File: config.mk
export PLATFORM = asap7
export DESIGN_NAME = ula_arbiter
export DESIGN_NICKNAME = d
export VERILOG_FILES = /design/src/rtl/ula_pkg.sv /design/src/rtl/rr_arb2.sv /design/src/rtl/ula_arbiter.sv
export SDC_FILE = /design/constraint.sdc
export NUM_CORES = 1
export LEC_CHECK = 0
export BUFFER_PORTS_ARGS = -buffer_cell BUFx2_ASAP7_75t_R
export CELL_PAD_IN_SITES_DETAIL_PLACEMENT = 0
export CELL_PAD_IN_SITES_GLOBAL_PLACEMENT = 2
export CORE_MARGIN = 2.5
export CORE_UTILIZATION = 29
export CORNER = WC
export DETAILED_ROUTE_END_ITERATION = 6
export GPL_ROUTABILITY_DRIVEN = 0
export PLACE_DENSITY = 0.84
export SYNTH_ARGS = -nofsm -noshare
export SYNTH_HDL_FRONTEND = slang
export SYNTH_SLANG_ARGS = --single-unit
File: constraint.sdc
# times in ps, capacitances in fF
create_clock -name clk -period 400 [get_ports clk]
set_input_delay 20 -clock clk [delete_from_list [all_inputs] [get_ports clk]]
set_output_delay 20 -clock clk [all_outputs]
set_load 2 [all_outputs]
File: src/rtl/ula_pkg.sv
// ula_pkg: ALUOp/funct encodings, arbiter FSM states and the shared R-type funct legality check
package ula_pkg;
    localparam logic [3:0] RTYPE = 4'b1111;
    localparam logic [3:0] BEQ   = 4'b0100;
    localparam logic [3:0] BNE   = 4'b0101;
    localparam logic [3:0] ADDI  = 4'b1000;
    localparam logic [3:0] SLTI  = 4'b1010;
    localparam logic [3:0] SLTIU = 4'b1011;
    localparam logic [3:0] ANDI  = 4'b1100;
    localparam logic [3:0] ORI   = 4'b1101;
    localparam logic [3:0] XORI  = 4'b1110;
    localparam logic [5:0] F_SLL  = 6'h00;
    localparam logic [5:0] F_SRL  = 6'h02;
    localparam logic [5:0] F_SRA  = 6'h03;
    localparam logic [5:0] F_SLLV = 6'h04;
    localparam logic [5:0] F_SRLV = 6'h06;
    localparam logic [5:0] F_SRAV = 6'h07;
    localparam logic [5:0] F_ADD  = 6'h20;
    localparam logic [5:0] F_SUB  = 6'h22;
    localparam logic [5:0] F_AND  = 6'h24;
    localparam logic [5:0] F_OR   = 6'h25;
    localparam logic [5:0] F_XOR  = 6'h26;
    localparam logic [5:0] F_NOR  = 6'h27;
    localparam logic [5:0] F_SLT  = 6'h2A;
    localparam logic [5:0] F_SLTU = 6'h2B;
    typedef enum logic [1:0] {IDLE, EXEC, RESP} state_t;
    function automatic logic is_valid_funct(input logic [5:0] funct);
        return funct inside {F_SLL, F_SRL, F_SRA, F_SLLV, F_SRLV, F_SRAV, F_ADD, F_SUB,
                             F_AND, F_OR, F_XOR, F_NOR, F_SLT, F_SLTU};
    endfunction
endpackage

File: src/rtl/rr_arb2.sv
// rr_arb2: two-way round-robin pick; on contention the port not granted last time wins
module rr_arb2 (
    input  logic [1:0] req,
    input  logic       last_grant,
    output logic       grant
);
    always_comb grant = (&req) ? ~last_grant : (req[1] & ~req[0]);
endmodule

File: src/rtl/ula_arbiter.sv
// ula_arbiter: round-robin sharing of the ula_ctrl/ALU pair between two requesters
module ula_arbiter
    import ula_pkg::*;
#(
    parameter int DATA_W = 32
) (
    input  logic              clk,
    input  logic              rst_n,
    input  logic              req0_valid,
    output logic              req0_ready,
    input  logic [3:0]        req0_aluop,
    input  logic [5:0]        req0_funct,
    input  logic [DATA_W-1:0] req0_a,
    input  logic [DATA_W-1:0] req0_b,
    input  logic              req1_valid,
    output logic              req1_ready,
    input  logic [3:0]        req1_aluop,
    input  logic [5:0]        req1_funct,
    input  logic [DATA_W-1:0] req1_a,
    input  logic [DATA_W-1:0] req1_b,
    output logic              rsp0_valid,
    input  logic              rsp0_ready,
    output logic              rsp1_valid,
    input  logic              rsp1_ready,
    output logic [DATA_W-1:0] rsp_result,
    output logic              rsp_zero,
    output logic              rsp_err,
    output logic [3:0]        alu_aluop_o,
    output logic [5:0]        alu_funct_o,
    output logic [DATA_W-1:0] alu_a_o,
    output logic [DATA_W-1:0] alu_b_o,
    input  logic [DATA_W-1:0] alu_result_i,
    input  logic              alu_zero_i,
    output logic              busy
);
    state_t            state;
    logic              last_grant, cur_id, grant, accept, bad_funct;
    logic [3:0]        op_aluop;
    logic [5:0]        op_funct;
    logic [DATA_W-1:0] op_a, op_b;
    rr_arb2 u_arb (
        .req        ({req1_valid, req0_valid}),
        .last_grant (last_grant),
        .grant      (grant)
    );
    always_comb begin
        req0_ready  = state == IDLE && req0_valid && !grant;
        req1_ready  = state == IDLE && req1_valid && grant;
        accept      = req0_ready || req1_ready;
        bad_funct   = op_aluop == RTYPE && !is_valid_funct(op_funct);
        rsp0_valid  = state == RESP && !cur_id;
        rsp1_valid  = state == RESP && cur_id;
        busy        = state != IDLE;
        alu_aluop_o = op_aluop;
        alu_funct_o = op_funct;
        alu_a_o     = op_a;
        alu_b_o     = op_b;
    end
    always_ff @(posedge clk) begin
        if (!rst_n) begin
            state      <= IDLE;
            last_grant <= 1'b1;
            cur_id     <= 1'b0;
            op_aluop   <= '0;
            op_funct   <= '0;
            op_a       <= '0;
            op_b       <= '0;
            rsp_result <= '0;
            rsp_zero   <= 1'b0;
            rsp_err    <= 1'b0;
        end else begin
            case (state)
                IDLE: if (accept) begin
                    op_aluop   <= grant ? req1_aluop : req0_aluop;
                    op_funct   <= grant ? req1_funct : req0_funct;
                    op_a       <= grant ? req1_a : req0_a;
                    op_b       <= grant ? req1_b : req0_b;
                    cur_id     <= grant;
                    last_grant <= grant;
                    state      <= EXEC;
                end
                EXEC: begin
                    rsp_err    <= bad_funct;
                    rsp_result <= bad_funct ? '0 : alu_result_i;
                    rsp_zero   <= !bad_funct && alu_zero_i;
                    state      <= RESP;
                end
                RESP: if (cur_id ? rsp1_ready : rsp0_ready) state <= IDLE;
                default: state <= IDLE;
            endcase
        end
    end
endmodule

# [Word-level counts from Yosys, hierarchy flattened]
# Index checks and enable logic that the tools add are counted.
[op_classes] n_reduce_logical=20 bitwise_logic=3 mux=10 n_eq_ne=18
[ops] op="$mux W32" count=3
[ops] op="$eq A6 B6 Y1 const B" count=8
[ops] op="$eq A6 B3 Y1 const B" count=3
[ops] op="$reduce_bool A14 Y1" count=1
[ops] op="$eq A6 B2 Y1 const B" count=2
[ops] op="$logic_and A1 B1 Y1" count=8
[ops] op="$logic_not A6 Y1" count=1
[ops] op="$mux W6" count=1
[ops] op="$pmux W2 S3" count=1
[ops] op="$reduce_and A2 Y1" count=3
[ops] op="$eq A4 B4 Y1 const B" count=1
[ops] op="$logic_not A1 Y1" count=4
[ops] op="$mux W2" count=2
[ops] op="$mux W4" count=1
[ops] op="$eq A2 B1 Y1 const B" count=1
[ops] op="$eq A2 B2 Y1 const B" count=1
[ops] op="$logic_not A2 Y1" count=1
[ops] op="$mux W1" count=2
[ops] op="$ne A2 B1 Y1 const B" count=1
[ops] op="$ne A2 B2 Y1 const B" count=1
[ops] op="$not A1 Y1" count=2
[ops] op="$reduce_bool A2 Y1" count=1
[ops] op="$and A1 B1 Y1" count=1
[ops] op="$logic_or A1 B1 Y1" count=1
[totals] reg_bits=112 output_inout_bits=113 word_cells=61

# [Longest topological paths before layout]
# Gate-level depths: netlist (run 1).
[depth] ltp_word=8 depth_mapped=8 mapped_depth_nobuf=4

# [Cells and area by module]
# Synthesis (run 1) repeated with hierarchy kept, for this count alone.
[unflattened] cells_unflattened=796 hier_area_um2=93.997
[modules_own_cells] mod="ula_arbiter" n_inst=1 area_per_inst_um2=93.822 cells_each=794
[modules_own_cells] mod="rr_arb2" n_inst=1 area_per_inst_um2=0.175 cells_each=2

# [Worst setup path before layout (run 1)]
# Ideal clock, no wire load.
[synth_timing] path_kind="flip-flop to flip-flop" start="register state[1]" end="register op_a[0] (netlist: alu_a_o[0])" arrival_ps=339.0 period_less_slack_ps=366.3 n_path_buf=4 path_slack_ps=33.7 path_stages_with_launch=8 cell_sequence="DFFHQNx1 > NAND2x2 > AO21x1 > BUFx6f > BUFx12f > BUFx2 > OA211x2 > BUFx3"
[synth_between] elab_chain_cells=5 word_cells_on_any_way=7 classes_between="reduce/logical (7)"
[synth_rtl] element="start, declared" line="ula_arbiter.sv:36" source="state_t state;"
[synth_rtl] element="start signal, assigned" line="ula_arbiter.sv:61" source="state <= IDLE;"
[synth_rtl] element="start signal, assigned" line="ula_arbiter.sv:80" source="state <= EXEC;"
[synth_rtl] element="start signal, assigned" line="ula_arbiter.sv:86" source="state <= RESP;"
[synth_rtl] element="$logic_not A2 Y1 *" line="ula_arbiter.sv:47, ula_arbiter.sv:48, ula_arbiter.sv:72"
[synth_rtl] element="$logic_and A1 B1 Y1, on equally long branches (2 in a row)" line="ula_arbiter.sv:47, ula_arbiter.sv:48"
[synth_rtl] element="$logic_or A1 B1 Y1" line="ula_arbiter.sv:49" source="accept = req0_ready || req1_ready;"
[synth_rtl] element="$reduce_and A2 Y1 (no source line) *"
[synth_rtl] element="end signal, assigned" line="ula_arbiter.sv:76" source="op_a <= grant ? req1_a : req0_a;"
[synth_rtl] element="end, declared" line="ula_arbiter.sv:40" source="logic [DATA_W-1:0] op_a, op_b;"
# Mark *: on every way between the ends. The rest lies on a longest branch, timed or not.
# A chain may end at the register's enable or synchronous reset.

# [Worst setup path in the final report (run 1)]
[layout_timing] start="register state[0]" end="register op_funct[4] (netlist: alu_funct_o[4])"
[layout_between] elab_chain_cells=5 word_cells_on_any_way=7 classes_between="reduce/logical (7)"
[layout_rtl] element="$logic_not A2 Y1 *" line="ula_arbiter.sv:47, ula_arbiter.sv:48, ula_arbiter.sv:72"
[layout_rtl] element="$logic_and A1 B1 Y1, on equally long branches (2 in a row)" line="ula_arbiter.sv:47, ula_arbiter.sv:48"
[layout_rtl] element="$logic_or A1 B1 Y1" line="ula_arbiter.sv:49"
[layout_rtl] element="$reduce_and A2 Y1 (no source line) *"
[layout_rtl] element="end signal, assigned" line="ula_arbiter.sv:75" source="op_funct <= grant ? req1_funct : req0_funct;"
[layout_rtl] element="end, declared" line="ula_arbiter.sv:39" source="logic [5:0] op_funct;"
# Marked as above.

==> results of run 1 <==
## flip-flops by register name, indices dropped and copies added, names as in the netlist, 2 cells and up
register,flops
state,2
alu_funct_o,6
alu_b_o,32
alu_a_o,32
alu_aluop_o,4
rsp_result,32
## what timing repair did
item,CTS,global route
setup buffers,3,2
gates resized for setup,10,10
endpoints found under the hold margin,76,0
setup endpoints to repair,4,28
hold buffers,79,0
cloned,0,1
pin swaps,1,0
## per-layer routing
metal | up-vias | share of wire | wire, um | global-route usage
M4 | 189 | 0.14 | 441 | 0.0493
M3 | 524 | 0.40 | 1270 | 0.119
M6 | 0 | 0 | 0 | 0
M2 | 4132 | 0.37 | 1160 | 0.137
M5 | 0 | 0.088 | 278 | 0.0383
M7 | - | 0 | 0 | 0
M1 | 3217 | - | - | -
## cell type report
| cell class | instances | area (um^2) |
|---|---|---|
| Inverter | 114 | 5.06 |
| Timing Repair Buffer | 415 | 31.7 |
| Tap cell | 130 | 3.79 |
| Clock buffer | 12 | 1.91 |
| Fill cell | 1623 | 195 |
| Sequential cell | 112 | 32.7 |
| Clock inverter | 4 | 0.875 |
| Multi-Input combinational cell | 424 | 43.3 |
## per-stage QoR
| step | utilization | std cells | hold slack, ps |
|---|---|---|---|
| 3_3_place_gp | 0.348 | 1110 | 99.1 |
| 5_1_grt | 0.379 | 1211 | 0.623 |
| 3_5_place_dp | 0.348 | 1110 | 97.0 |
| 4_1_cts | 0.377 | 1208 | 2.38 |
| 6_report | 0.379 | 1211 | 8.95 |
| 2_1_floorplan | - | 801 | 66.5 |
## layout by cell type (no fill, tap or decap), drive strengths merged
cell type  count
BUF          427
OA211        181
INV          116
DFFHQN       112
NAND2         77
AO21          76
OR3           36
OA21          36
NOR2           5
AND3           4
AND2           3
AND4           2
CKINVDC        2
OAI21          1
OR4            1
OA31           1
AOI221         1
## report_power, final
group	switching (W)	leakage [nW]	internal, W
registers	0.0000189	317	0.000305
logic	0.000125	1120	0.000140
clock network	0.0000968	44.1	0.0000811
## logic make-up (layout without fill, tap and decap cells)
group	after synthesis	after routing	synth area share
AND/OR/NAND/NOR	128	128	0.120
buffers and inverters	265	545	0.191
AO/OA/AOI/OAI	296	296	0.341
flip-flops	112	112	0.348
## how the worst max path moves through the flow
stage / startpoint / to / slack, ps / cells past startpoint
floorplan: state[1] / alu_a_o[0] / 34 / 7
global placement: last_grant / alu_a_o[26] / 41 / 4
detailed placement: state[0] / alu_funct_o[4] / 39 / 6
CTS: state[0] / req0_ready / 4 / 4
global route: state[0] / req0_ready / -6 / 4
finish: state[0] / alu_funct_o[4] / 9 / 7
## critical path: stages, from the launching register on
cell and delay [ps]:
DFFHQNx2_ASAP7_75t_R 103, BUFx2_ASAP7_75t_R 44, NAND2x2_ASAP7_75t_R 19, AO21x2_ASAP7_75t_R 49, BUFx6f_ASAP7_75t_R 38, BUFx6f_ASAP7_75t_R 44
NAND2x1_ASAP7_75t_R 21, OA211x2_ASAP7_75t_R 42
==> reports/results.md, run 1 <==
| Group | Item | Reported |
| --- | --- | --- |
| logic synthesis | Number of storage elements in the synthesis netlist | 112 |
| timing | Worst Setup Slack, final | 8.64 ps |
| floorplan | Floorplan die height | 23.0 um |
| clock tree | Clk sinks | 112 |
| timing | Final setup TNS | 0 ps |
| floorplan | Count of pins on the block boundary | 300 |
| grt | Final global-route overflow total | 0 |
| clock tree | Clock Path Buffers | 2 |
| floorplan | Width of the die | 23.0 um |
| setup path | Reg2reg path depth | 7 |
| clock tree | Clock latency on the worst-skew pair | 103 ps |
| power | Power after layout | 0.000769 W |
| grt | Maximum number of pins on one net before global-route repair | 49 |
| power | Maximum ir drop on the vdd rail | 2.27 mV |
| logic synthesis | Top cells by count, synth | OA211x2_ASAP7_75t_R, INVx1_ASAP7_75t_R, DFFHQNx1_ASAP7_75t_R |
| routing | TritonRoute pass-1 iters | 4 |
| floorplan | Cell row count | 65 |
| setup path | Critical path peak fanout | 19 |
| cells and area | Share of post-route cells with drive strength above 1 | 0.610 |
| min path | Cell depth of the worst hold path | 4 |
| timing | Share of the clock period used by the worst path | 0.978 |
| logic synthesis | Seq/Total Area, Yosys | 0.348 |
| logic synthesis | Dominant synthesized flop cell | DFFHQNx1_ASAP7_75t_R |
| logic synthesis | Cell types occupying the most area after synthesis | DFFHQNx1_ASAP7_75t_R, OA211x2_ASAP7_75t_R, AO21x1_ASAP7_75t_R |
| timing | Post-layout minimum cycle time | 391 ps |
| logic synthesis | Fraction of post-synthesis cell area in the top cell type by area | 0.348 |
| logic synthesis | Mean instance size in the synthesized netlist | 0.117 um^2 |
| clock tree | Clock tree root driver cell | BUFx4_ASAP7_75t_R |
| routing | Starting DRC count in detailed routing | 197 |
| cells and area | Final Instance Area | 119 um^2 |
| setup path | Worst path arrival time | 472 ps |
| setup path | Register-to-register setup slack | 9 ps |
| grt | Wire length of the first global-routing pass | 4560 um |
| setup path | Capturing point of the worst reg2reg path | alu_funct_o[4] |
| min path | Type of the most critical hold path | input port to flip-flop |
| placement | IO buf count | 299 |
| timing | Max Clock Freq | 2560 MHz |
| routing | Antenna Violating Nets Remaining | 0 |
| cells and area | Net count reported at finish | 1263 |
| routing | Final WL | 3150 um |
| logic synthesis | Post-synthesis async set-or-reset flop share | 0 |
| flow run | Count of max-cap constraint violations | 0 |
| logic synthesis | Number of instances in the synthesized netlist | 801 |
| clock tree | TritonCTS clock tree | built |
| clock tree | Cts bufs inserted | 9 |
| placement | Dpl cell area | 110 um^2 |
| min path | Source of the worst hold timing path | req0_valid |
| outcome | Outcome | completed |
| routing | Average vias per placed instance | 6.66 |
| timing | Actual slew at the worst max-slew pin | 153 ps |
| timing | Worst relative slew slack | 0.521 |
| setup path | Kind of end point of the critical path | flip-flop |
| clock tree | # H-tree levels | 3 |
| placement | Pre-CTS setup slack | 38.8 ps |
| logic synthesis | Top cell type by total area after synthesis | DFFHQNx1_ASAP7_75t_R |
| cells and area | Synth-to-layout area growth | 27.2% |
| logic synthesis | Dominant cell by count in the synthesized netlist | OA211x2_ASAP7_75t_R |
| floorplan | Die area | 529 um^2 |
| routing | DR WL/cell | 2.60 um |
| logic synthesis | Nets in the synthesized netlist | 988 |
| min path | Worst min-delay path endpoint | cur_id |
| placement | HPWL after DPL | 2410 um |
| clock tree | Clock-pin slew reported for the worst setup and hold paths after clock tree synthesis | 52 ps |
| logic synthesis | Yosys warnings | 1 |
| setup path | Required time of the critical path | 480 ps |
| timing | Max-slew violation count | 0 |
| logic synthesis | Library cells used by synthesis | 21 |
| cells and area | Antenna cell count | 0 |
| grt | Via count of the first global-routing pass | 7541 |
| logic synthesis | Syn Std Cell Area | 93.9 um^2 |
| floorplan | Effective utilization at floorplan | 0.298 |
| grt | GRT Util Overall | 0.0692 |
| timing | Count of final setup violators | 0 |
| routing | DRC violation count after routing | 0 |
| timing | Setup repair after global routing missed its margin | yes |
| floorplan | CORE AREA | 315 um^2 |
| setup path | Type of the setup path with the least slack | flip-flop to flip-flop |
| power | Power Dens Cells | 6440 nW/um^2 |
| routing | Total vias in the final route | 8062 |
| power | Static Leak | 1480 nW |
| timing | Count of endpoints failing hold in the final timing report | 0 |
| timing | Worst clock skew | 8.47 ps |
| setup path | Reg2reg start | state[0] |
| setup path | Worst Setup Start Kind | flip-flop |
Note: power is estimated with default switching activity, not from simulation.
==> run 2, diff against run 1 <==
Settings changed: ABC_AREA set to 1.
==> reports/results.md, run 2 <==
| Group | Item | Reported |
| --- | --- | --- |
| cells and area | Antenna cell count | 0 |
| clock tree | Clock Path Buffers | 2 |
| cells and area | Net count reported at finish | 1657 |
| routing | Final WL | 3090 um |
| timing | Worst hold slack across all endpoints | 5.52 ps |
| routing | Total vias in the final route | 8940 |
| timing | Setup repair after global routing missed its margin | no |
| placement | Number of placed cells counting well taps | 1257 |
| timing | Worst clock skew | 7.56 ps |
| logic synthesis | Nets in the synthesized netlist | 1042 |
| cells and area | Share of post-route cells with drive strength above 1 | 0.597 |
| logic synthesis | Mean instance size in the synthesized netlist | 0.113 um^2 |
| cells and area | Fillers | 1742 |
| logic synthesis | Yosys warnings | 1 |
| floorplan | Effective utilization at floorplan | 0.298 |
| cells and area | Synth-to-layout area growth | 51.6% |
| min path | Type of the most critical hold path | input port to flip-flop |
| grt | GRT Util Overall | 0.0664 |
| logic synthesis | Number of instances in the synthesized netlist | 855 |
| cells and area | Multi-input logic area | 50.5 um^2 |
| routing | Starting DRC count in detailed routing | 110 |
| logic synthesis | Dominant cell by count in the synthesized netlist | INVx1_ASAP7_75t_R |
| setup path | Register-to-register setup slack | 15 ps |
| cells and area | Core Util, Final | 0.453 |
| clock tree | TritonCTS clock tree | built |
| setup path | Capturing point of the worst reg2reg path | alu_b_o[7] |
| floorplan | Die area | 541 um^2 |
| floorplan | Cell row count | 66 |
| logic synthesis | Top cells by count, synth | INVx1_ASAP7_75t_R, OAI21x1_ASAP7_75t_R, DFFHQNx1_ASAP7_75t_R |
| cells and area | Most common library cell in the layout ignoring fill and taps | BUFx2_ASAP7_75t_R |
| clock tree | Clock tree root driver cell | BUFx4_ASAP7_75t_R |
| clock tree | Clock latency on the worst-skew pair | 100 ps |
| power | Static Leak | 1770 nW |
| routing | Wire length on M4 | 313 um |
| timing | Worst relative slew slack | 0.386 |
| setup path | Reg2reg start | state[1] |
| outcome | Outcome | completed |
| grt | Via count of the first global-routing pass | 8381 |
| flow run | Count of max-cap constraint violations | 0 |
| floorplan | Count of pins on the block boundary | 300 |
| min path | Source of the worst hold timing path | req0_b[1] |
| routing | DR WL/cell | 1.92 um |
| setup path | Worst path arrival time | 465 ps |
| clock tree | Cts bufs inserted | 9 |
| timing | Post-layout minimum cycle time | 385 ps |
| setup path | Kind of end point of the critical path | flip-flop |
| logic synthesis | Dominant synthesized flop cell | DFFHQNx1_ASAP7_75t_R |
| floorplan | CORE AREA | 324 um^2 |
| routing | DRC violation count after routing | 0 |
| routing | TritonRoute pass-1 iters | 3 |
| timing | Final setup TNS | 0 ps |
| logic synthesis | Post-synthesis async set-or-reset flop share | 0 |
| logic synthesis | Syn Std Cell Area | 96.8 um^2 |
| placement | IO buf count | 299 |
| timing | Share of the clock period used by the worst path | 0.962 |
| logic synthesis | Cell types occupying the most area after synthesis | DFFHQNx1_ASAP7_75t_R, OAI21x1_ASAP7_75t_R, AND2x2_ASAP7_75t_R |
| cells and area | Most frequent cells in the layout | BUFx2_ASAP7_75t_R, INVx1_ASAP7_75t_R, OAI21x1_ASAP7_75t_R, DFFHQNx1_ASAP7_75t_R, AND2x2_ASAP7_75t_R |
| logic synthesis | Top cell type by total area after synthesis | DFFHQNx1_ASAP7_75t_R |
| power | Maximum ir drop on the vdd rail | 1.79 mV |
| setup path | Required time of the critical path | 480 ps |
| clock tree | Clk sinks | 112 |
| setup path | Type of the setup path with the least slack | flip-flop to flip-flop |
| floorplan | Width of the die | 23.3 um |
| timing | Count of final setup violators | 0 |
| grt | Final global-route overflow total | 0 |
| setup path | Worst Setup Start Kind | flip-flop |
| min path | Cell depth of the worst hold path | 6 |
| timing | Actual slew at the worst max-slew pin | 196 ps |
| grt | Maximum number of pins on one net before global-route repair | 62 |
| setup path | Reg2reg path depth | 7 |
| floorplan | Floorplan die height | 23.3 um |
| logic synthesis | Seq/Total Area, Yosys | 0.337 |
| timing | Count of endpoints failing hold in the final timing report | 0 |
| routing | Antenna Violating Nets Remaining | 0 |
| cells and area | Final std cells w/o fill | 1607 |
| logic synthesis | Fraction of post-synthesis cell area in the top cell type by area | 0.337 |
| timing | Max-slew violation count | 0 |
| routing | Average vias per placed instance | 5.56 |
| timing | Max Clock Freq | 2600 MHz |
| clock tree | Clock-pin slew reported for the worst setup and hold paths after clock tree synthesis | 49 ps |
| grt | Wire length of the first global-routing pass | 4520 um |
| routing | M3 WL post-DR | 1390 um |
| power | Power Dens Cells | 5540 nW/um^2 |
| setup path | Worst Setup SP | state[1] |
| routing | WL M2 | 1030 um |
| cells and area | Register cell area after layout | 32.7 um^2 |
| placement | HPWL after DPL | 2390 um |
| clock tree | # H-tree levels | 3 |
| power | Power after layout | 0.000814 W |
| min path | Worst min-delay path endpoint | alu_b_o[1] |
| logic synthesis | Number of storage elements in the synthesis netlist | 112 |
| logic synthesis | Library cells used by synthesis | 20 |
| setup path | Critical path peak fanout | 44 |
[run 2: changes by cell type after synthesis, moves of 30 or more]
cell,before,now
AND2x2_ASAP7_75t_R,3,109
AO21x1_ASAP7_75t_R,76,3
BUFx2_ASAP7_75t_R,87,28
BUFx3_ASAP7_75t_R,57,12
INVx1_ASAP7_75t_R,113,189
NOR2x1_ASAP7_75t_R,5,54
OA211x2_ASAP7_75t_R,181,0
OA21x2_ASAP7_75t_R,36,66
OAI21x1_ASAP7_75t_R,1,151
OR3x1_ASAP7_75t_R,36,2
[run 2: repair_timing]
item / CTS / global route
cloned: 0 / 0
gates resized for setup: 1 / 7
endpoints found under the hold margin: 108 / 57
setup buffers: 2 / 0
pin swaps: 0 / 1
setup endpoints to repair: 1 / 8
hold buffers: 256 / 76
[run 2: worst max-delay path by stage]
stage	endpoint	slack, ps
after global placement	alu_a_o[10]	37
after floorplan	alu_a_o[13]	30
final	alu_b_o[7]	15
after CTS	alu_a_o[19]	6
after detailed placement	alu_a_o[12]	34
after global routing	alu_b_o[7]	0.2
[run 2: power breakdown]
group | leakage, nW | internal, W | switching (W)
Combinational | 1420 | 0.000176 | 0.000167
Sequential | 313 | 0.000305 | 0.0000142
Clock | 32.8 | 0.0000621 | 0.0000880
[run 2: final cells by class]
class | instances | share of cell area
timing repair buffer | 660 | 0.337
clock buffer | 13 | 0.0110
multi-input combinational | 496 | 0.344
inverter | 191 | 0.0571
tap | 132 | 0.0262
sequential | 112 | 0.223
clock inverter | 3 | 0.00179
[run 2: cell families after synthesis]
family | count (synthesis) | synth area share
AOI/OAI and AO/OA | 225 | 0.261
buffers and inverters | 247 | 0.141
DFF | 112 | 0.337
and+or+nand+nor | 271 | 0.261
[run 2: per-layer routing]
layer  part of all wire  GRT usage
M4                 0.10     0.0370
M2                 0.33      0.121
M7                    0          0
M5                 0.11     0.0458
M3                 0.45      0.125
M6                    0          0
[run 2: through the flow]
step           setup WS [ps]  area [um^2]
6_report                15.4          147
5_1_grt                0.198          147
4_1_cts                 5.99          141
3_5_place_dp            34.2          120
3_3_place_gp            36.6          120
2_1_floorplan           30.2         96.8
[run 2: critical path, stage by stage (launching register included)]
cell and delay (ps):
DFFHQNx1_ASAP7_75t_R 90, BUFx2_ASAP7_75t_R 44, NAND2x2_ASAP7_75t_R 25, AO21x2_ASAP7_75t_R 46, BUFx6f_ASAP7_75t_R 62, OAI21x1_ASAP7_75t_R 26
BUFx2_ASAP7_75t_R 35, NOR2x1_ASAP7_75t_R 14
